`src/rtl/vga_timing_gen.sv`:
```
// Parametrised VESA-style raster timing generator with one-pixel counter lookahead.
// Optional vertical-blank interrupt enabled by defining VTG_VBLANK_IRQ_EN.
module vga_timing_gen #(
   parameter int unsigned CW     = 12,
   parameter int unsigned H_VIS  = 800,
   parameter int unsigned H_FP   = 40,
   parameter int unsigned H_SYNC = 128,
   parameter int unsigned H_BP   = 88,
   parameter int unsigned V_VIS  = 600,
   parameter int unsigned V_FP   = 1,
   parameter int unsigned V_SYNC = 4,
   parameter int unsigned V_BP   = 23,
   parameter bit          H_POL  = 1'b1,
   parameter bit          V_POL  = 1'b1
) (
   input  logic          clk,
   input  logic          nrst,
   input  logic          ce,
   input  logic          irq_ack,
   output logic [CW-1:0] hcount,
   output logic [CW-1:0] vcount,
   output logic          hsync,
   output logic          vsync,
   output logic          de,
   output logic          line_start,
   output logic          frame_start,
   output logic          irq
);

   localparam int unsigned H_TOTAL = H_VIS + H_FP + H_SYNC + H_BP;
   localparam int unsigned V_TOTAL = V_VIS + V_FP + V_SYNC + V_BP;

   localparam logic [CW-1:0] H_LAST   = CW'(H_TOTAL - 1);
   localparam logic [CW-1:0] V_LAST   = CW'(V_TOTAL - 1);
   localparam logic [CW-1:0] H_VIS_C  = CW'(H_VIS);
   localparam logic [CW-1:0] V_VIS_C  = CW'(V_VIS);
   localparam logic [CW-1:0] HS_START = CW'(H_VIS + H_FP);
   localparam logic [CW-1:0] HS_END   = CW'(H_VIS + H_FP + H_SYNC);
   localparam logic [CW-1:0] VS_START = CW'(V_VIS + V_FP);
   localparam logic [CW-1:0] VS_END   = CW'(V_VIS + V_FP + V_SYNC);

   logic [CW-1:0] hcount_q, hcount_d;
   logic [CW-1:0] vcount_q, vcount_d;
   logic          hsync_q, hsync_d;
   logic          vsync_q, vsync_d;
   logic          de_q, de_d;
   logic          ls_q, ls_d;
   logic          fs_q, fs_d;

   // Outputs for pixel (x,y) are derived from the pre-update counters, so they
   // trail hcount/vcount by exactly one ce cycle.
   always_comb begin
      hcount_d = hcount_q;
      vcount_d = vcount_q;
      hsync_d  = hsync_q;
      vsync_d  = vsync_q;
      de_d     = de_q;
      ls_d     = 1'b0;
      fs_d     = 1'b0;
      if (ce) begin
         if (hcount_q == H_LAST) begin
            hcount_d = '0;
            vcount_d = (vcount_q == V_LAST) ? '0 : vcount_q + 1'b1;
         end else begin
            hcount_d = hcount_q + 1'b1;
         end
         de_d    = (hcount_q < H_VIS_C) && (vcount_q < V_VIS_C);
         hsync_d = ((hcount_q >= HS_START) && (hcount_q < HS_END)) ? H_POL : ~H_POL;
         vsync_d = ((vcount_q >= VS_START) && (vcount_q < VS_END)) ? V_POL : ~V_POL;
         ls_d    = (hcount_q == '0);
         fs_d    = (hcount_q == '0) && (vcount_q == '0);
      end
   end

   always_ff @(posedge clk) begin
      if (!nrst) begin
         hcount_q <= '0;
         vcount_q <= '0;
         hsync_q  <= ~H_POL;
         vsync_q  <= ~V_POL;
         de_q     <= 1'b0;
         ls_q     <= 1'b0;
         fs_q     <= 1'b0;
      end else begin
         hcount_q <= hcount_d;
         vcount_q <= vcount_d;
         hsync_q  <= hsync_d;
         vsync_q  <= vsync_d;
         de_q     <= de_d;
         ls_q     <= ls_d;
         fs_q     <= fs_d;
      end
   end

   assign hcount      = hcount_q;
   assign vcount      = vcount_q;
   assign hsync       = hsync_q;
   assign vsync       = vsync_q;
   assign de          = de_q;
   assign line_start  = ls_q;
   assign frame_start = fs_q;

`ifdef VTG_VBLANK_IRQ_EN
   logic irq_q, irq_d;
   logic irq_set;

   // Set has priority over acknowledge; the clear does not wait for ce.
   always_comb begin
      irq_set = ce && (hcount_q == H_LAST) && (vcount_q == CW'(V_VIS - 1));
      irq_d   = irq_set | (irq_q & ~irq_ack);
   end

   always_ff @(posedge clk) begin
      if (!nrst) irq_q <= 1'b0;
      else       irq_q <= irq_d;
   end

   assign irq = irq_q;
`else
   logic unused_irq_ack;
   assign unused_irq_ack = irq_ack;
   assign irq            = 1'b0;
`endif

endmodule

```
`config.mk`:
```
export PLATFORM = asap7
export DESIGN_NAME = vga_timing_gen
export DESIGN_NICKNAME = d
export VERILOG_FILES = /design/src/rtl/vga_timing_gen.sv
export SDC_FILE = /design/constraint.sdc
export NUM_CORES = 1
export LEC_CHECK = 0
export ABC_AREA = 1
export BUFFER_PORTS_ARGS = -buffer_cell BUFx2_ASAP7_75t_R
export CORE_MARGIN = 1
export CORE_UTILIZATION = 50
export CORNER = TC
export DETAILED_ROUTE_END_ITERATION = 8
export PLACE_DENSITY = 0.76
export SYNTH_ARGS = -nofsm -noshare
export SYNTH_HDL_FRONTEND = slang
export SYNTH_SLANG_ARGS = --single-unit
export TNS_END_PERCENT = 30
```
`constraint.sdc`:
```
# times in ps, capacitances in fF
create_clock -name clk -period 210 [get_ports clk]
set_input_delay 10.5 -clock clk [delete_from_list [all_inputs] [get_ports clk]]
set_output_delay 10.5 -clock clk [all_outputs]
set_load 5 [all_outputs]
```
`asap7_excerpts/config.mk`:
```
# From asap7/config.mk (excerpt)
# A value set with ?= is a default, which the design's own settings replace.
export DONT_USE_CELLS          = *x1p*_ASAP7* *xp*_ASAP7*
export DONT_USE_CELLS          += SDF* ICG*
export MIN_ROUTING_LAYER       ?= M2
export MIN_CLK_ROUTING_LAYER   ?= M4
export MAX_ROUTING_LAYER       ?= M7
```
`asap7_excerpts/tech.lef`:
```
# From asap7/lef/asap7_tech_1x_201209.lef (excerpt)
LAYER M2
  TYPE ROUTING ;
  DIRECTION HORIZONTAL ;
  WIDTH 0.018 ;
  PITCH 0.045 0.036 ;
END M2
LAYER M3
  TYPE ROUTING ;
  DIRECTION VERTICAL ;
  PITCH 0.036 ;
  WIDTH 0.018 ;
END M3
LAYER M4
  TYPE ROUTING ;
  DIRECTION HORIZONTAL ;
  PITCH 0.048 ;
  WIDTH 0.024 ;
END M4
LAYER M5
  TYPE ROUTING ;
  DIRECTION VERTICAL ;
  PITCH 0.048 ;
  WIDTH 0.024 ;
END M5
LAYER M6
  TYPE ROUTING ;
  DIRECTION HORIZONTAL ;
  PITCH 0.064 ;
  WIDTH 0.032 ;
END M6
LAYER M7
  TYPE ROUTING ;
  DIRECTION VERTICAL ;
  PITCH 0.064 ;
  WIDTH 0.032 ;
  TYPE ROUTING ;
  DIRECTION VERTICAL ;
END M7
# From asap7/lef/asap7sc7p5t_28_R_1x_220121a.lef (excerpt)
SITE asap7sc7p5t
  CLASS CORE ;
  SIZE 0.054 BY 0.270 ;
END asap7sc7p5t
```
`asap7_excerpts/setRC.tcl`:
```
# From asap7/setRC.tcl (excerpt)
# kohm/um and fF/um, for estimates until the routed wires are extracted.
set_layer_rc -layer M2 -resistance 4.62311E-02 -capacitance 1.84542E-01
set_layer_rc -layer M3 -resistance 3.63251E-02 -capacitance 1.53955E-01
set_layer_rc -layer M4 -resistance 2.03083E-02 -capacitance 1.89434E-01
set_layer_rc -layer M5 -resistance 1.93005E-02 -capacitance 1.71593E-01
set_layer_rc -layer M6 -resistance 1.18619E-02 -capacitance 1.76146E-01
set_layer_rc -layer M7 -resistance 1.25311E-02 -capacitance 1.47030E-01
set_wire_rc -signal -resistance 3.23151E-02 -capacitance 1.73323E-01
set_wire_rc -clock -resistance 5.13971E-02 -capacitance 1.44549E-01
```
`asap7_excerpts/cells.lib`:
```
/* Excerpt of the cell library that the flow read, with its values unchanged. It holds, for a
   selection of cell families, the type with the most instances after synthesis (run 1). It also
   covers part of the worst setup path after synthesis (run 1). Some of that path's arcs have their
   delay table, in full. Further tables are examples, with their first few index points only. All
   files have the units and conditions of the first. Other cells, attributes and tables are omitted.
   */
/* asap7/lib/NLDM/asap7sc7p5t_INVBUF_RVT_TT_nldm_220122.lib.gz */
library (asap7sc7p5t_INVBUF_RVT_TT_nldm_211120) {
  delay_model : table_lookup;
  capacitive_load_unit (1,ff);
  leakage_power_unit : "1pW";
  time_unit : "1ps";
  voltage_unit : "1V";
  input_threshold_pct_fall : 50;
  input_threshold_pct_rise : 50;
  nom_temperature : 25;
  nom_voltage : 0.7;
  output_threshold_pct_fall : 50;
  output_threshold_pct_rise : 50;
  slew_lower_threshold_pct_fall : 10;
  slew_lower_threshold_pct_rise : 10;
  slew_upper_threshold_pct_fall : 90;
  slew_upper_threshold_pct_rise : 90;
  operating_conditions (PVT_0P7V_25C) {
    process : 1;
    temperature : 25;
    voltage : 0.7;
  }
  cell (INVx1_ASAP7_75t_R) {
    area : 0.04374;
    leakage_power () {
      value : 51.1588;
    }
    pin (Y) {
      direction : output;
      function : "!A";
    }
    pin (A) {
      direction : input;
      capacitance : 0.619928;
    }
  }
}
/* asap7/lib/NLDM/asap7sc7p5t_SEQ_RVT_TT_nldm_220123.lib */
library (asap7sc7p5t_SEQ_RVT_TT_nldm_220123) {
  lu_table_template (delay_template_7x7) {
    variable_1 : input_net_transition;
    variable_2 : total_output_net_capacitance;
  }
  power_lut_template (passive_power_template_7x1) {
    variable_1 : input_transition_time;
  }
  cell (DFFHQNx1_ASAP7_75t_R) {
    area : 0.2916;
    leakage_power () {
      value : 229.737;
    }
    pin (QN) {
      direction : output;
      function : "IQN";
      timing () {
        related_pin : "CLK";
        timing_sense : non_unate;
        timing_type : rising_edge;
        cell_rise (delay_template_7x7) {
          index_1 ("5, 10, 20, 40, 80, 160, 320");
          index_2 ("0.72, 1.44, 2.88, 5.76, 11.52, 23.04, 46.08");
          values ( \
            "46.8856, 51.7585, 59.6949, 73.0025, 96.6372, 142.289, 233.065", \
            "48.6113, 53.4897, 61.4278, 74.7336, 98.3684, 144.016, 234.801", \
            "51.8696, 56.7494, 64.6866, 77.9935, 101.628, 147.28, 238.056", \
            "57.2704, 62.1524, 70.0953, 83.3979, 107.046, 152.682, 243.462", \
            "64.7174, 69.5804, 77.5282, 90.8352, 114.478, 160.117, 250.894", \
            "74.8327, 79.7006, 87.6505, 100.964, 124.6, 170.263, 261.046", \
            "88.0252, 92.9301, 100.866, 114.184, 137.832, 183.475, 274.383" \
          );
        }
      }
    }
    pin (CLK) {
      direction : input;
      capacitance : 0.474736;
      internal_power () {
        when : "(!D * !QN)";
        fall_power (passive_power_template_7x1) {
          index_1 ("5, 10");
          values ( \
            "0.573837, 0.570405" \
          );
        }
      }
    }
    pin (D) {
      direction : input;
      capacitance : 0.558822;
    }
    ff (IQN,IQNN) {
      clocked_on : "CLK";
      next_state : "!D";
    }
  }
}
/* asap7/lib/NLDM/asap7sc7p5t_SIMPLE_RVT_TT_nldm_211120.lib.gz */
library (asap7sc7p5t_SIMPLE_RVT_TT_nldm_211120) {
  lu_table_template (delay_template_7x7_x1) {
    variable_1 : input_net_transition;
    variable_2 : total_output_net_capacitance;
  }
  power_lut_template (power_template_7x7_x1) {
    variable_1 : input_transition_time;
    variable_2 : total_output_net_capacitance;
  }
  cell (NAND2x1_ASAP7_75t_R) {
    area : 0.08748;
    leakage_power () {
      value : 91.2355;
    }
    pin (Y) {
      direction : output;
      function : "(!A) + (!B)";
    }
    pin (A) {
      direction : input;
      capacitance : 0.990183;
    }
    pin (B) {
      direction : input;
      capacitance : 0.990331;
    }
  }
  cell (NAND2x2_ASAP7_75t_R) {
    area : 0.1458;
    pin (Y) {
      direction : output;
      function : "(!A) + (!B)";
      timing () {
        related_pin : "A";
        timing_sense : negative_unate;
        timing_type : combinational;
        cell_rise (delay_template_7x7_x1) {
          index_1 ("5, 10, 20, 40, 80, 160, 320");
          index_2 ("1.44, 2.88, 5.76, 11.52, 23.04, 46.08, 92.16");
          values ( \
            "10.308, 13.3441, 19.0595, 30.568, 53.4593, 99.1586, 190.513", \
            "12.0015, 14.9962, 20.89, 32.3737, 55.2773, 100.898, 192.259", \
            "15.6461, 18.69, 24.5359, 36.0475, 58.9927, 104.532, 195.885", \
            "21.1904, 25.2834, 32.0861, 43.7188, 66.3631, 112.205, 203.298", \
            "28.903, 34.6813, 43.8463, 58.3173, 81.7271, 126.992, 217.873", \
            "40.2223, 47.9293, 60.3941, 80.5302, 110.895, 157.637, 248.58", \
            "56.9282, 67.1518, 84.3181, 111.403, 153.341, 214.891, 310.729" \
          );
        }
      }
    }
    pin (A) {
      direction : input;
      capacitance : 1.92205;
    }
    pin (B) {
      direction : input;
      capacitance : 2.03952;
    }
  }
  cell (NOR2x1_ASAP7_75t_R) {
    area : 0.08748;
    leakage_power () {
      value : 82.0628;
    }
    pin (Y) {
      direction : output;
      function : "(!A * !B)";
      internal_power () {
        related_pin : "B";
        rise_power (power_template_7x7_x1) {
          index_1 ("5, 10, 20");
          index_2 ("0.72, 1.44");
          values ( \
            "0.228081, 0.232551", \
            "0.22085, 0.227728", \
            "0.215885, 0.21955" \
          );
        }
      }
    }
    pin (A) {
      direction : input;
      capacitance : 1.00136;
    }
    pin (B) {
      direction : input;
      capacitance : 1.01718;
    }
  }
  cell (NOR2x2_ASAP7_75t_R) {
    area : 0.1458;
    pin (Y) {
      direction : output;
      function : "(!A * !B)";
      timing () {
        related_pin : "A";
        timing_sense : negative_unate;
        timing_type : combinational;
        cell_fall (delay_template_7x7_x1) {
          index_1 ("5, 10, 20, 40, 80, 160, 320");
          index_2 ("1.44, 2.88, 5.76, 11.52, 23.04, 46.08, 92.16");
          values ( \
            "8.76278, 11.2455, 16.0231, 25.4734, 44.2764, 81.7924, 156.787", \
            "10.4477, 12.9059, 17.7242, 27.2258, 45.9804, 83.4659, 158.431", \
            "13.5865, 16.426, 21.2654, 30.7164, 49.3939, 86.9304, 161.945", \
            "18.053, 21.9103, 27.9938, 37.7915, 56.8479, 94.0475, 168.771", \
            "24.284, 29.2631, 37.7358, 50.7992, 71.1425, 108.77, 183.167", \
            "32.8852, 39.7277, 51.1371, 69.0059, 96.1744, 137.75, 212.391", \
            "44.9719, 53.9471, 69.1675, 93.7369, 130.099, 186.405, 269.296" \
          );
        }
      }
    }
    pin (A) {
      direction : input;
      capacitance : 1.93079;
    }
    pin (B) {
      direction : input;
      capacitance : 2.05083;
    }
  }
}
```
Word-level counts from Yosys, hierarchy flattened
Index checks and enable logic that the tools add are counted.
{"block": "totals", "in_bits": 4, "out_inout_bits": 30, "ff_bits": 29}
{"block": "op_classes", "eq_ne": 2, "n_addsub": 2, "n_mux": 4, "magnitude_cmp": 6, "n_reduce_logical": 8}
{"operator": "< comparator 12 x 10 -> 1 bit (second input constant)", "count": 4}
{"operator": "adder 12 x 1 -> 12 bit (second input constant)", "count": 2}
{"operator": "greater-or-equal comparator 12 x 10 -> 1 bit (second input constant)", "count": 2}
{"operator": "zero test 12 bit", "count": 2}
{"operator": "2-to-1 mux 12 bit", "count": 2}
{"operator": "equality test 12 x 10 -> 1 bit (second input constant)", "count": 1}
{"operator": "equality test 12 x 11 -> 1 bit (second input constant)", "count": 1}
{"operator": "logical AND 1 bit", "count": 4}
{"operator": "AND reduction 2 bit", "count": 2}
{"operator": "2-to-1 mux 1 bit", "count": 2}

Longest topological paths before layout
Gate-level depths: netlist (run 1).
{"block": "depth", "word_depth": 3, "depth_mapped": 8, "ltp_nobuf": 7}

Worst setup path after synthesis (run 1)
Ideal clock, no wire load.
{"block": "synth_timing", "kind": "register to register", "start": "register vcount_q[0], in the netlist vcount[0]", "end": "register vcount_q[8], in the netlist vcount[8]", "required_time_ps": 189.9, "path_slack_ps": -31.5, "arrival_ps": 221.3, "path_stages_with_launch": 8, "synth_period_minus_slack_ps": 241.5, "path_cell_list": "DFFHQNx1 > NOR2x2 > NAND2x2 > NOR2x2 > NAND2x1 > INVx1 > AO21x1 > NOR2x2"}
{"block": "synth_via", "elab_chain_cells": 2, "elab_cells_between_ends": 3, "classes_between": "add/sub: 1; eq/ne: 1; mux: 1"}
{"element": "start, declared", "line": "43", "rtl": "logic [CW-1:0] vcount_q, vcount_d;"}
{"element": "start signal, assigned", "line": "86", "rtl": "vcount_q <= vcount_d;"}
{"element": "adder 12 x 1 -> 12 bit or equality test 12 x 10 -> 1 bit (tied branches)", "line": "63", "rtl": "vcount_d = (vcount_q == V_LAST) ? '0 : vcount_q + 1'b1;"}
{"element": "2-to-1 mux 12 bit (*)", "line": "63"}
Every way passes the cells marked *; elsewhere a longest branch is shown, timed or not.
A chain may end at the register's enable or synchronous reset.

Final worst setup path (run 1)
{"block": "layout_timing", "start": "register hcount_q[0], in the netlist hcount[0]", "end": "register hcount_q[10], in the netlist hcount[10]"}
{"block": "layout_via", "elab_chain_cells": 2, "elab_cells_between_ends": 3, "classes_between": "add/sub: 1; eq/ne: 1; mux: 1"}
{"element": "start, declared", "line": "42", "rtl": "logic [CW-1:0] hcount_q, hcount_d;"}
{"element": "start signal, assigned", "line": "85", "rtl": "hcount_q <= hcount_d;"}
{"element": "adder 12 x 1 -> 12 bit or equality test 12 x 11 -> 1 bit (tied branches)", "line": "65, 61"}
{"element": "2-to-1 mux 12 bit (*)", "line": "61", "rtl": "if (hcount_q == H_LAST) begin"}
Marks and branches as above.

Cells and area after synthesis (run 1), for the excerpt's cell types
{"cell_type": "INVx1", "count": 31, "area_um2": 1.356}
{"cell_type": "DFFHQNx1", "count": 29, "area_um2": 8.456}
{"cell_type": "NOR2x1", "count": 28, "area_um2": 2.449}
{"cell_type": "NAND2x1", "count": 27, "area_um2": 2.362}
{"cell_type": "NOR2x2", "count": 8, "area_um2": 1.166}
{"cell_type": "NAND2x2", "count": 5, "area_um2": 0.729}
{"cell_type": "other types (28)", "count": 111, "area_um2": 12.787}
{"cell_type": "all cells", "count": 239, "area_um2": 29.306}

Worst setup path after synthesis (run 1), arc by arc
Ideal clock, no wire load.
{"block": "synth_path_start", "kind": "register to register", "launch_clock_arrival_ps": 0.0}
{"cell_type": "DFFHQNx1", "arc": "CLK to QN", "edge_in_out": "rise to rise", "input_transition_ps": 0.0, "load_cap_fF": 5.18, "arc_delay_ps": 68.6, "out_arrival_ps": 68.6}
{"cell_type": "NOR2x2", "arc": "A to Y", "edge_in_out": "rise to fall", "input_transition_ps": 56.0, "load_cap_fF": 6.06, "arc_delay_ps": 32.5, "out_arrival_ps": 101.1}
{"cell_type": "NAND2x2", "arc": "A to Y", "edge_in_out": "fall to rise", "input_transition_ps": 35.4, "load_cap_fF": 6.15, "arc_delay_ps": 31.1, "out_arrival_ps": 132.2}
{"cell_type": "NOR2x2", "arc": "A to Y", "edge_in_out": "rise to fall", "input_transition_ps": 38.0, "load_cap_fF": 1.61, "arc_delay_ps": 18.1, "out_arrival_ps": 150.3}
{"cell_type": "NAND2x1", "arc": "B to Y", "edge_in_out": "fall to rise", "input_transition_ps": 17.6, "load_cap_fF": 1.80, "arc_delay_ps": 17.4, "out_arrival_ps": 167.6}
{"cell_type": "INVx1", "arc": "A to Y", "edge_in_out": "rise to fall", "input_transition_ps": 27.1, "load_cap_fF": 1.68, "arc_delay_ps": 15.9, "out_arrival_ps": 183.6}
{"cell_type": "AO21x1", "arc": "A2 to Y", "edge_in_out": "fall to fall", "input_transition_ps": 17.7, "load_cap_fF": 2.04, "arc_delay_ps": 27.8, "out_arrival_ps": 211.4}
{"cell_type": "NOR2x2", "arc": "B to Y", "edge_in_out": "fall to rise", "input_transition_ps": 18.6, "load_cap_fF": 0.56, "arc_delay_ps": 9.9, "out_arrival_ps": 221.3}
{"block": "synth_path_end", "arrival_ps": 221.3, "required_time_ps": 189.9, "path_slack_ps": -31.5}

==> results of run 1 <==
[stage by stage]
stage               setup TNS [ps]  hold WS, ps  instance area (um2)  total power, mW  utilization (%)
global placement              -145         61.7                 37.0            0.204             64.3
finish                        -162         2.89                 39.4            0.292             68.4
global route                  -306        0.929                 39.4            0.299             68.4
CTS                           -125         2.34                 38.3            0.292             66.6
floorplan                     -276         38.3                 29.5            0.196                -
detailed placement            -165         62.3                 37.0            0.204             64.3
[Yosys cell counts (all sizes together)]
cell    number  area [um2]
AND2         7       0.671
AND3        12        1.08
AND4         2       0.204
AND5         1       0.117
AO21         9       0.787
AOI21       13        1.52
BUF          8       0.846
DFFHQN      29        8.46
INV         38        1.85
NAND2       32        3.09
NAND3        9        1.71
NOR2        36        3.62
NOR3         7        1.39
OA21         8       0.816
OA211        1       0.117
OAI21       12        1.40
OR2          1      0.0875
OR3          6       0.525
OR4          1       0.102
OR5          2       0.233
TIELO        1      0.0437
XOR2         4       0.656
[timing repair]
item                                    in CTS  in global routing
endpoints found under the hold margin        0                  0
endpoints found under the setup margin      22                 28
resized for setup                            5                 23
pin swaps                                    4                 18
setup buffers                                7                  3
[worst max-delay path by stage]
stage                from         end  slack [ps]  depth (start not counted)
2_1_floorplan  hcount[10]   vcount[0]         -23                          7
3_3_place_gp    hcount[0]   hcount[5]         -12                          5
3_5_place_dp    hcount[0]   hcount[5]         -13                          5
4_1_cts         vcount[7]   vcount[9]         -11                          8
5_1_grt         hcount[0]  hcount[10]         -22                          5
6_report        hcount[0]  hcount[10]         -17                          5
[kinds of logic after synthesis]
logic type / count (synthesis)
xor+xnor: 4
other cells: 1
simple gates: 116
buf+inv: 46
compound gates: 43
flops: 29
[registers in the layout (all words and copies together), names as in the netlist]
name,cells
hcount,12
vcount,12
de,1
frame_start,1
hsync,1
line_start,1
vsync,1
[worst max-delay path: cells and delay by family (launching register included)]
kind | cells | cell delay [ps]
flops | 1 | 73
simple gates | 5 | 142
[where the power goes]
group	switching (mW)	internal [mW]
combinational	0.0196	0.0128
sequential	0.00172	0.165
clock	0.0558	0.0375
[final cells by class]
type | count | area (um2) | share of cell area [%]
inverters | 38 | 1.98 | 5.04
well taps | 56 | 1.63 | 4.15
tie cells | 1 | 0.0437 | 0.111
flip-flops and latches | 29 | 8.49 | 21.6
repair buffers | 90 | 8.02 | 20.4
multi-input cells | 163 | 18.6 | 47.4
clock buffers | 7 | 0.554 | 1.41
[layer usage]
layer | vias up | track usage, % | part of all wire, %
M7 | - | 0 | 0
M6 | 0 | 0 | 0
M5 | 0 | 2.74 | 4.0
M4 | 25 | 2.36 | 8.1
M3 | 109 | 14.9 | 47
M2 | 1200 | 17.6 | 41
M1 | 933 | - | -
==> impl_metrics.xml, run 1 <==
<?xml version="1.0" encoding="UTF-8"?>
<metrics>
  <group name="run_status">
    <metric name="status" unit="">complete, but fails checks</metric>
    <metric name="violations" unit="">setup timing</metric>
  </group>
  <group name="floorplanning">
    <metric name="die-height" unit="um">9.66</metric>
    <metric name="initial_utilization" unit="%">50.9</metric>
    <metric name="chipWidth" unit="um">9.66</metric>
    <metric name="fp-row-count" unit="">28</metric>
    <metric name="area_enclosed_by_the_die_boundary" unit="um2">93.2</metric>
    <metric name="pin_count" unit="">34</metric>
    <metric name="core_area" unit="um2">57.6</metric>
  </group>
  <group name="placement">
    <metric name="place_inst" unit="">367</metric>
    <metric name="place.port_buffers" unit="">31</metric>
    <metric name="detailedPlace.worstSlack" unit="ps">-13.3</metric>
    <metric name="hpwl" unit="um">443</metric>
    <metric name="gp_routability_congestion" unit="">0.530</metric>
  </group>
  <group name="drt">
    <metric name="route.final.wire_length" unit="um">553</metric>
    <metric name="avgViaCountPerCell" unit="">5.90</metric>
    <metric name="drt_iter0_markers" unit="">12</metric>
    <metric name="detail_route.drc_violations" unit="">0</metric>
    <metric name="detail_route.first_pass.iterations" unit="">3</metric>
    <metric name="wl_m4" unit="um">45</metric>
    <metric name="m2Wirelength" unit="um">227</metric>
    <metric name="m3_length" unit="um">258</metric>
    <metric name="routed_wire_length_per_instance" unit="um">1.44</metric>
    <metric name="route.vias.total" unit="">2267</metric>
    <metric name="postRouteAntennaNets" unit="">0</metric>
  </group>
  <group name="power_and_ir_drop">
    <metric name="p_leak" unit="nW">43.8</metric>
    <metric name="ir_worst_vdd" unit="V">0.00214</metric>
    <metric name="power_density" unit="nW/um2">7420</metric>
  </group>
  <group name="critical_path">
    <metric name="timing.rr.end" unit="">hcount[10]</metric>
    <metric name="worst-r2r-setup-slack" unit="ps">-17</metric>
    <metric name="cp_slowest_stage_delay" unit="ps">74</metric>
    <metric name="crit-reg2reg-launch" unit="">hcount[0]</metric>
    <metric name="crit_path_top_delay_cell" unit="">DFFHQNx1</metric>
    <metric name="crit_top_cell" unit="">NOR2x2</metric>
    <metric name="timing.critical_path.fanout_max" unit="">5</metric>
    <metric name="arrival" unit="ps">267</metric>
    <metric name="end_kind" unit="">flop</metric>
    <metric name="timing.critical_path.required" unit="ps">250</metric>
    <metric name="reg2reg_depth" unit="">5</metric>
    <metric name="sort_of_element_at_the_start_of_the_critical_path" unit="">flop</metric>
    <metric name="crit_chain" unit="">NOR2x2 -&gt; NAND3x2 -&gt; NOR2x2 -&gt; NAND3x1 -&gt; AND3x2</metric>
    <metric name="criticalPathCategory" unit="">reg -&gt; reg</metric>
  </group>
  <group name="logic_synthesis">
    <metric name="syn_area_per_cell" unit="um2">0.123</metric>
    <metric name="synth_warnings" unit="">1</metric>
    <metric name="synth.cell_area" unit="um2">29.3</metric>
    <metric name="postSynthNetCount" unit="">243</metric>
    <metric name="synth-seq-cells" unit="">29</metric>
    <metric name="synth_xor_area_share" unit="%">2.24</metric>
    <metric name="fraction_of_the_mapped_netlist_area_in_simple_logic_gates" unit="%">43.7</metric>
    <metric name="dominant_combinational_cell_family_by_area_after_synthesis" unit="">simple AND/OR/NAND/NOR gates</metric>
    <metric name="yosys.area_share.adder" unit="%">0</metric>
    <metric name="syn_inst" unit="">239</metric>
    <metric name="yosysSeqAreaShare" unit="%">28.9</metric>
    <metric name="synth_compound_area_share" unit="%">15.8</metric>
    <metric name="netlist-cell-type-count" unit="">34</metric>
  </group>
  <group name="clock_network">
    <metric name="worstSkewPairLatency" unit="ps">51</metric>
    <metric name="clock_path_buffers" unit="">2</metric>
    <metric name="num_cts_buffers" unit="">5</metric>
    <metric name="tritoncts" unit="">done</metric>
    <metric name="root_buffer" unit="">BUFx2</metric>
    <metric name="holdBufCountCts" unit="">0</metric>
    <metric name="clk_transition_reported_paths" unit="ps">27</metric>
    <metric name="clk_sink_count" unit="">29</metric>
    <metric name="cts_htree_levels" unit="">2</metric>
  </group>
  <group name="sta">
    <metric name="setup_viol_count_final" unit="">20</metric>
    <metric name="timing_worst_slew_pin_value" unit="ps">66.6</metric>
    <metric name="final-hold-violation-count" unit="">0</metric>
    <metric name="grt_setup_unrepaired" unit="">yes</metric>
    <metric name="fin_crit" unit="ps">227</metric>
    <metric name="maxClockFrequency" unit="GHz">4.40</metric>
    <metric name="timing.slew.headroom" unit="%">79.2</metric>
    <metric name="final_min_period_over_clock_period" unit="%">108</metric>
    <metric name="final-max-slew-violation-count" unit="">0</metric>
    <metric name="layout_setup_ws" unit="ps">-17.4</metric>
    <metric name="fin_skew" unit="ps">4.27</metric>
  </group>
  <group name="cells_and_area">
    <metric name="layout-area-overhead-vs-synth" unit="%">34.3</metric>
    <metric name="final_net_count" unit="">332</metric>
    <metric name="filler_cell_count" unit="">320</metric>
    <metric name="layout_commonest_cell" unit="">BUFx3</metric>
    <metric name="top_library_cells_by_usage_in_the_layout_fill_and_taps_aside" unit="">BUFx3 (59), BUFx2 (28), DFFHQNx1 (27), NOR2x1 (25), INVx1 (24)</metric>
    <metric name="finish.cell_count_without_fillers" unit="">384</metric>
    <metric name="insertedDiodeCount" unit="">0</metric>
    <metric name="post_route_cells_drive_above_1_share" unit="%">48.8</metric>
  </group>
  <group name="hold_path">
    <metric name="hold_path_end" unit="">line_start</metric>
    <metric name="whs_path_depth" unit="">4</metric>
    <metric name="hp-class" unit="">in -&gt; reg</metric>
    <metric name="holdCritStartpoint" unit="">nrst</metric>
  </group>
  <group name="global_route">
    <metric name="wire_length_of_the_first_global_routing_pass" unit="um">894</metric>
    <metric name="grt_max_degree" unit="">12</metric>
    <metric name="grt_overflow_total" unit="">0</metric>
    <metric name="first_global_vias" unit="">2100</metric>
    <metric name="grt_usage" unit="%">7.72</metric>
  </group>
  <group name="run">
    <metric name="cap_violations" unit="">0</metric>
  </group>
</metrics>
No activity file was read; power rests on OpenSTA's default activity.
==> run 2, diff against run 1 <==
Settings changed: HOLD_SLACK_MARGIN set to 6.0.
==> impl_metrics.xml, run 2 (synthesis gave the netlist of run 1 again) <==
<?xml version="1.0" encoding="UTF-8"?>
<metrics>
  <group name="power_and_ir_drop">
    <metric name="ir_worst_vdd" unit="V">0.00215</metric>
    <metric name="fin_total_pwr" unit="uW">292</metric>
    <metric name="p_leak" unit="nW">43.9</metric>
    <metric name="power_density" unit="nW/um2">7410</metric>
  </group>
  <group name="sta">
    <metric name="maxClockFrequency" unit="GHz">4.38</metric>
    <metric name="final-max-slew-violation-count" unit="">0</metric>
    <metric name="final_min_period_over_clock_period" unit="%">109</metric>
    <metric name="timing.slew.headroom" unit="%">79.3</metric>
    <metric name="final-hold-violation-count" unit="">0</metric>
    <metric name="layout_setup_ws" unit="ps">-18.3</metric>
    <metric name="grt_setup_unrepaired" unit="">yes</metric>
    <metric name="fin_crit" unit="ps">228</metric>
    <metric name="finalHoldWorstSlack" unit="ps">16.4</metric>
    <metric name="timing_worst_slew_pin_value" unit="ps">66.4</metric>
    <metric name="setup_viol_count_final" unit="">19</metric>
    <metric name="fin_skew" unit="ps">4.26</metric>
  </group>
  <group name="drt">
    <metric name="m2Wirelength" unit="um">226</metric>
    <metric name="route.final.wire_length" unit="um">548</metric>
    <metric name="wl_m4" unit="um">42</metric>
    <metric name="routed_wire_length_per_instance" unit="um">1.42</metric>
    <metric name="route.vias.total" unit="">2237</metric>
    <metric name="detail_route.drc_violations" unit="">0</metric>
    <metric name="m3_length" unit="um">257</metric>
    <metric name="detail_route.first_pass.iterations" unit="">3</metric>
    <metric name="avgViaCountPerCell" unit="">5.81</metric>
    <metric name="drt_iter0_markers" unit="">12</metric>
    <metric name="postRouteAntennaNets" unit="">0</metric>
  </group>
  <group name="cells_and_area">
    <metric name="final_net_count" unit="">333</metric>
    <metric name="insertedDiodeCount" unit="">0</metric>
    <metric name="layout-area-overhead-vs-synth" unit="%">34.5</metric>
    <metric name="top_library_cells_by_usage_in_the_layout_fill_and_taps_aside" unit="">BUFx3 (59), BUFx2 (29), DFFHQNx1 (27), NOR2x1 (25), INVx1 (24)</metric>
    <metric name="layout_commonest_cell" unit="">BUFx3</metric>
    <metric name="filler_cell_count" unit="">319</metric>
    <metric name="post_route_cells_drive_above_1_share" unit="%">48.9</metric>
    <metric name="final_core_area_utilization" unit="%">68.5</metric>
  </group>
  <group name="run">
    <metric name="cap_violations" unit="">0</metric>
  </group>
  <group name="hold_path">
    <metric name="hp-class" unit="">in -&gt; reg</metric>
    <metric name="whs_path_depth" unit="">4</metric>
    <metric name="hold_path_end" unit="">hcount[6]</metric>
    <metric name="holdCritStartpoint" unit="">ce</metric>
  </group>
  <group name="critical_path">
    <metric name="timing.rr.end" unit="">hcount[10]</metric>
    <metric name="worst-r2r-setup-slack" unit="ps">-18</metric>
    <metric name="timing.critical_path.fanout_max" unit="">5</metric>
    <metric name="criticalPathCategory" unit="">reg -&gt; reg</metric>
    <metric name="timing.critical_path.required" unit="ps">249</metric>
    <metric name="crit-reg2reg-launch" unit="">hcount[0]</metric>
    <metric name="arrival" unit="ps">267</metric>
    <metric name="end_kind" unit="">flop</metric>
    <metric name="sort_of_element_at_the_start_of_the_critical_path" unit="">flop</metric>
    <metric name="reg2reg_depth" unit="">5</metric>
  </group>
  <group name="global_route">
    <metric name="grt_usage" unit="%">7.72</metric>
    <metric name="wire_length_of_the_first_global_routing_pass" unit="um">895</metric>
    <metric name="grt_overflow_total" unit="">0</metric>
    <metric name="first_global_vias" unit="">2105</metric>
    <metric name="grt_max_degree" unit="">12</metric>
  </group>
  <group name="clock_network">
    <metric name="tritoncts" unit="">done</metric>
    <metric name="worstSkewPairLatency" unit="ps">51</metric>
    <metric name="cts_htree_levels" unit="">2</metric>
    <metric name="root_buffer" unit="">BUFx2</metric>
    <metric name="clk_transition_reported_paths" unit="ps">27</metric>
    <metric name="clk_sink_count" unit="">29</metric>
    <metric name="num_cts_buffers" unit="">5</metric>
    <metric name="clock_path_buffers" unit="">2</metric>
  </group>
  <group name="floorplanning">
    <metric name="fp-row-count" unit="">28</metric>
    <metric name="chipWidth" unit="um">9.66</metric>
    <metric name="initial_utilization" unit="%">50.9</metric>
    <metric name="core_area" unit="um2">57.6</metric>
    <metric name="pin_count" unit="">34</metric>
    <metric name="die-height" unit="um">9.66</metric>
    <metric name="area_enclosed_by_the_die_boundary" unit="um2">93.2</metric>
  </group>
  <group name="placement">
    <metric name="gp_routability_congestion" unit="">0.530</metric>
    <metric name="place.port_buffers" unit="">31</metric>
    <metric name="hpwl" unit="um">443</metric>
  </group>
  <group name="run_status">
    <metric name="status" unit="">complete, but fails checks</metric>
    <metric name="violations" unit="">setup timing</metric>
  </group>
</metrics>
run 2: final cells by class:
class | instances | area, um2 | share of cell area (%)
Clock buffer | 7 | 0.554 | 1.41
Sequential cell | 29 | 8.49 | 21.5
Inverter | 38 | 1.98 | 5.03
Tie cell | 1 | 0.0437 | 0.111
Multi-Input combinational cell | 163 | 18.6 | 47.3
Tap cell | 56 | 1.63 | 4.14
Timing Repair Buffer | 91 | 8.09 | 20.5
run 2: timing repair:
action,in CTS,in global routing
setup endpoints to repair,22,28
hold buffers,1,0
setup buffers,7,3
pin swaps,4,18
resized for setup,5,23
hold endpoints to repair,10,0
run 2: how the worst max path moves through the flow:
stage	slack, ps	end	from	cells after the start
floorplan	-23	vcount[0]	hcount[10]	7
CTS	-11	vcount[9]	vcount[7]	8
detailed placement	-13	hcount[5]	hcount[0]	5
global placement	-12	hcount[5]	hcount[0]	5
global route	-22	hcount[10]	hcount[0]	5
finish	-18	hcount[10]	hcount[0]	5
run 2: metal layers:
metal  vias to the layer above  part of all wire [%]  GRT usage, %
M2                        1185                    41          17.5
M3                          94                    47          14.9
M4                          23                   7.7          2.40
M7                           -                     0             0
M5                           0                   3.8          2.74
M6                           0                     0             0
M1                         935                     -             -
run 2: through the flow:
stage	TNS, ps	worst slack (ps)	instances	instance area [um2]
after floorplan	-276	-23.0	239	29.5
after global placement	-145	-12.0	367	37.0
after detailed placement	-165	-13.3	367	37.0
after CTS	-125	-10.7	382	38.4
after global routing	-306	-21.9	385	39.4
final	-171	-18.3	385	39.4
run 2: power breakdown:
part	internal [mW]	total, mW	switching (mW)
Combinational	0.0130	0.0327	0.0196
Clock	0.0375	0.0929	0.0555
Sequential	0.165	0.166	0.00172
run 2: worst max-delay path, cell delays in order, from the launching register on:
cell,delay (ps)
DFFHQNx1,74
NOR2x2,24
NAND3x2,36
NOR2x2,26
NAND3x1,26
AND3x2,30
==> run 3, diff against run 2 <==
Settings changed: CTS_BUF_LIST set to BUFx8_ASAP7_75t_R.
==> impl_metrics.xml, run 3 (synthesis gave the netlist of run 1 again) <==
<?xml version="1.0" encoding="UTF-8"?>
<metrics>
  <group name="power_and_ir_drop">
    <metric name="ir_worst_vdd" unit="V">0.00385</metric>
    <metric name="p_leak" unit="nW">42.6</metric>
    <metric name="power_density" unit="nW/um2">9090</metric>
  </group>
  <group name="cells_and_area">
    <metric name="post_route_cells_drive_above_1_share" unit="%">46.3</metric>
    <metric name="layout_commonest_cell" unit="">BUFx3</metric>
    <metric name="layout-area-overhead-vs-synth" unit="%">33.9</metric>
    <metric name="multi_input_comb_area" unit="um2">18.6</metric>
    <metric name="filler_cell_count" unit="">320</metric>
    <metric name="final_net_count" unit="">328</metric>
    <metric name="layout.area.seq" unit="um2">8.47</metric>
    <metric name="layout.cell_area.non_filler" unit="um2">39.2</metric>
    <metric name="top_library_cells_by_usage_in_the_layout_fill_and_taps_aside" unit="">BUFx3 (52), BUFx2 (29), INVx1 (28), DFFHQNx1 (28), NOR2x1 (26)</metric>
    <metric name="insertedDiodeCount" unit="">0</metric>
    <metric name="finish.cell_count_without_fillers" unit="">380</metric>
  </group>
  <group name="global_route">
    <metric name="first_global_vias" unit="">2091</metric>
    <metric name="grt_max_degree" unit="">12</metric>
    <metric name="grt_overflow_total" unit="">0</metric>
    <metric name="wire_length_of_the_first_global_routing_pass" unit="um">895</metric>
    <metric name="grt_usage" unit="%">7.75</metric>
  </group>
  <group name="clock_network">
    <metric name="worstSkewPairLatency" unit="ps">46</metric>
    <metric name="clock_path_buffers" unit="">2</metric>
    <metric name="clk_sink_count" unit="">29</metric>
    <metric name="num_cts_buffers" unit="">5</metric>
    <metric name="cts_htree_levels" unit="">2</metric>
    <metric name="holdBufCountCts" unit="">0</metric>
    <metric name="tritoncts" unit="">done</metric>
    <metric name="root_buffer" unit="">BUFx8</metric>
    <metric name="clk_transition_reported_paths" unit="ps">13</metric>
  </group>
  <group name="drt">
    <metric name="detail_route.drc_violations" unit="">0</metric>
    <metric name="route.final.wire_length" unit="um">547</metric>
    <metric name="avgViaCountPerCell" unit="">5.75</metric>
    <metric name="postRouteAntennaNets" unit="">0</metric>
    <metric name="detail_route.first_pass.iterations" unit="">3</metric>
    <metric name="routed_wire_length_per_instance" unit="um">1.44</metric>
    <metric name="route.vias.total" unit="">2186</metric>
    <metric name="drt_iter0_markers" unit="">12</metric>
  </group>
  <group name="critical_path">
    <metric name="reg2reg_depth" unit="">5</metric>
    <metric name="cp_slowest_stage_delay" unit="ps">69</metric>
    <metric name="worstSetupPathDepth" unit="">5</metric>
    <metric name="criticalPathCategory" unit="">reg -&gt; reg</metric>
    <metric name="timing.critical_path.fanout_max" unit="">5</metric>
    <metric name="end_kind" unit="">flop</metric>
    <metric name="crit_top_cell" unit="">NOR2x2</metric>
    <metric name="crit_buf_inv" unit="">0</metric>
    <metric name="timing.critical_path.required" unit="ps">245</metric>
    <metric name="crit_chain" unit="">NOR2x2 -&gt; NAND3x2 -&gt; NOR2x2 -&gt; NAND3x1 -&gt; AND3x2</metric>
    <metric name="crit_path_top_delay_cell" unit="">DFFHQNx1</metric>
    <metric name="sort_of_element_at_the_start_of_the_critical_path" unit="">flop</metric>
    <metric name="arrival" unit="ps">254</metric>
    <metric name="critical-path-top-delay-family" unit="">simple AND/OR/NAND/NOR gates</metric>
  </group>
  <group name="sta">
    <metric name="setup_tns" unit="ps">-75.3</metric>
    <metric name="fin_crit" unit="ps">219</metric>
    <metric name="fin_skew" unit="ps">1.89</metric>
    <metric name="maxClockFrequency" unit="GHz">4.56</metric>
    <metric name="final_min_period_over_clock_period" unit="%">104</metric>
    <metric name="layout_setup_ws" unit="ps">-9.16</metric>
    <metric name="timing.slew.headroom" unit="%">79.4</metric>
    <metric name="setup_viol_count_final" unit="">17</metric>
    <metric name="final-hold-violation-count" unit="">0</metric>
    <metric name="grt_setup_unrepaired" unit="">yes</metric>
    <metric name="final-max-slew-violation-count" unit="">0</metric>
    <metric name="timing_worst_slew_pin_value" unit="ps">65.8</metric>
  </group>
  <group name="placement">
    <metric name="postPlaceCellArea" unit="um2">37.0</metric>
    <metric name="place_inst" unit="">367</metric>
    <metric name="place.port_buffers" unit="">31</metric>
    <metric name="hpwl" unit="um">443</metric>
    <metric name="gp_routability_congestion" unit="">0.530</metric>
  </group>
  <group name="floorplanning">
    <metric name="initial_utilization" unit="%">50.9</metric>
    <metric name="die-height" unit="um">9.66</metric>
    <metric name="chipWidth" unit="um">9.66</metric>
    <metric name="core_area" unit="um2">57.6</metric>
    <metric name="fp-row-count" unit="">28</metric>
    <metric name="pin_count" unit="">34</metric>
    <metric name="area_enclosed_by_the_die_boundary" unit="um2">93.2</metric>
  </group>
  <group name="run_status">
    <metric name="status" unit="">complete, but fails checks</metric>
    <metric name="violations" unit="">setup timing</metric>
  </group>
  <group name="hold_path">
    <metric name="whs_path_depth" unit="">3</metric>
    <metric name="hp-class" unit="">in -&gt; reg</metric>
  </group>
  <group name="run">
    <metric name="cap_violations" unit="">0</metric>
  </group>
</metrics>
==> run 3: layer usage <==
layer	routed length (um)	GRT usage (%)	vias to the layer above
M7	0	0	-
M6	0	0	0
M5	22	2.89	0
M4	42	2.36	22
M3	259	14.9	85
M2	223	17.6	1156
M1	-	-	923
==> run 3: per-stage QoR <==
stage	power, mW	hold slack (ps)	utilization (%)	setup WS, ps
after floorplan	0.196	38.3	-	-23.0
after global placement	0.204	61.7	64.3	-12.0
after detailed placement	0.204	62.3	64.3	-13.3
after CTS	0.357	11.7	66.8	-7.07
after global routing	0.365	12.5	68.2	-14.9
final	0.357	12.3	68.2	-9.16
==> run 3: cell type report <==
| class | instances | share of cell area (%) |
|---|---|---|
| inverter | 38 | 4.98 |
| tap | 56 | 4.16 |
| clock buffer | 6 | 2.68 |
| multi-input combinational | 163 | 47.5 |
| tie | 1 | 0.111 |
| timing repair buffer | 86 | 18.8 |
| clock inverter | 1 | 0.111 |
| sequential | 29 | 21.6 |
==> run 3: worst paths after layout <==
| check | endpoint | startpoint | slack (ps) |
|---|---|---|---|
| setup / recovery | hcount[10] | hcount[0] | -9 |
| hold / removal | vsync | nrst | 12 |
| setup reg to reg | hcount[10] | hcount[0] | -9 |
| hold reg to reg | hsync | hsync | 67 |
==> run 3: repair_timing <==
item,in CTS,in global routing
hold endpoints to repair,0,0
setup endpoints to repair,20,23
pin swaps,9,12
gates resized for setup,2,10
setup buffers,3,3
==> run 3: worst min-delay path: cells and delay by family <==
kind	cells	cell delay, ps
compound gates	1	19
buf+inv	2	41
==> run 3: power by group <==
part	switching, mW	total (mW)	leakage (nW)	internal (mW)
Sequential	0.00172	0.169	6.43	0.167
Clock	0.0577	0.155	1.46	0.0974
Combinational	0.0197	0.0325	34.7	0.0128
Total	0.0791	0.357	42.6	0.277
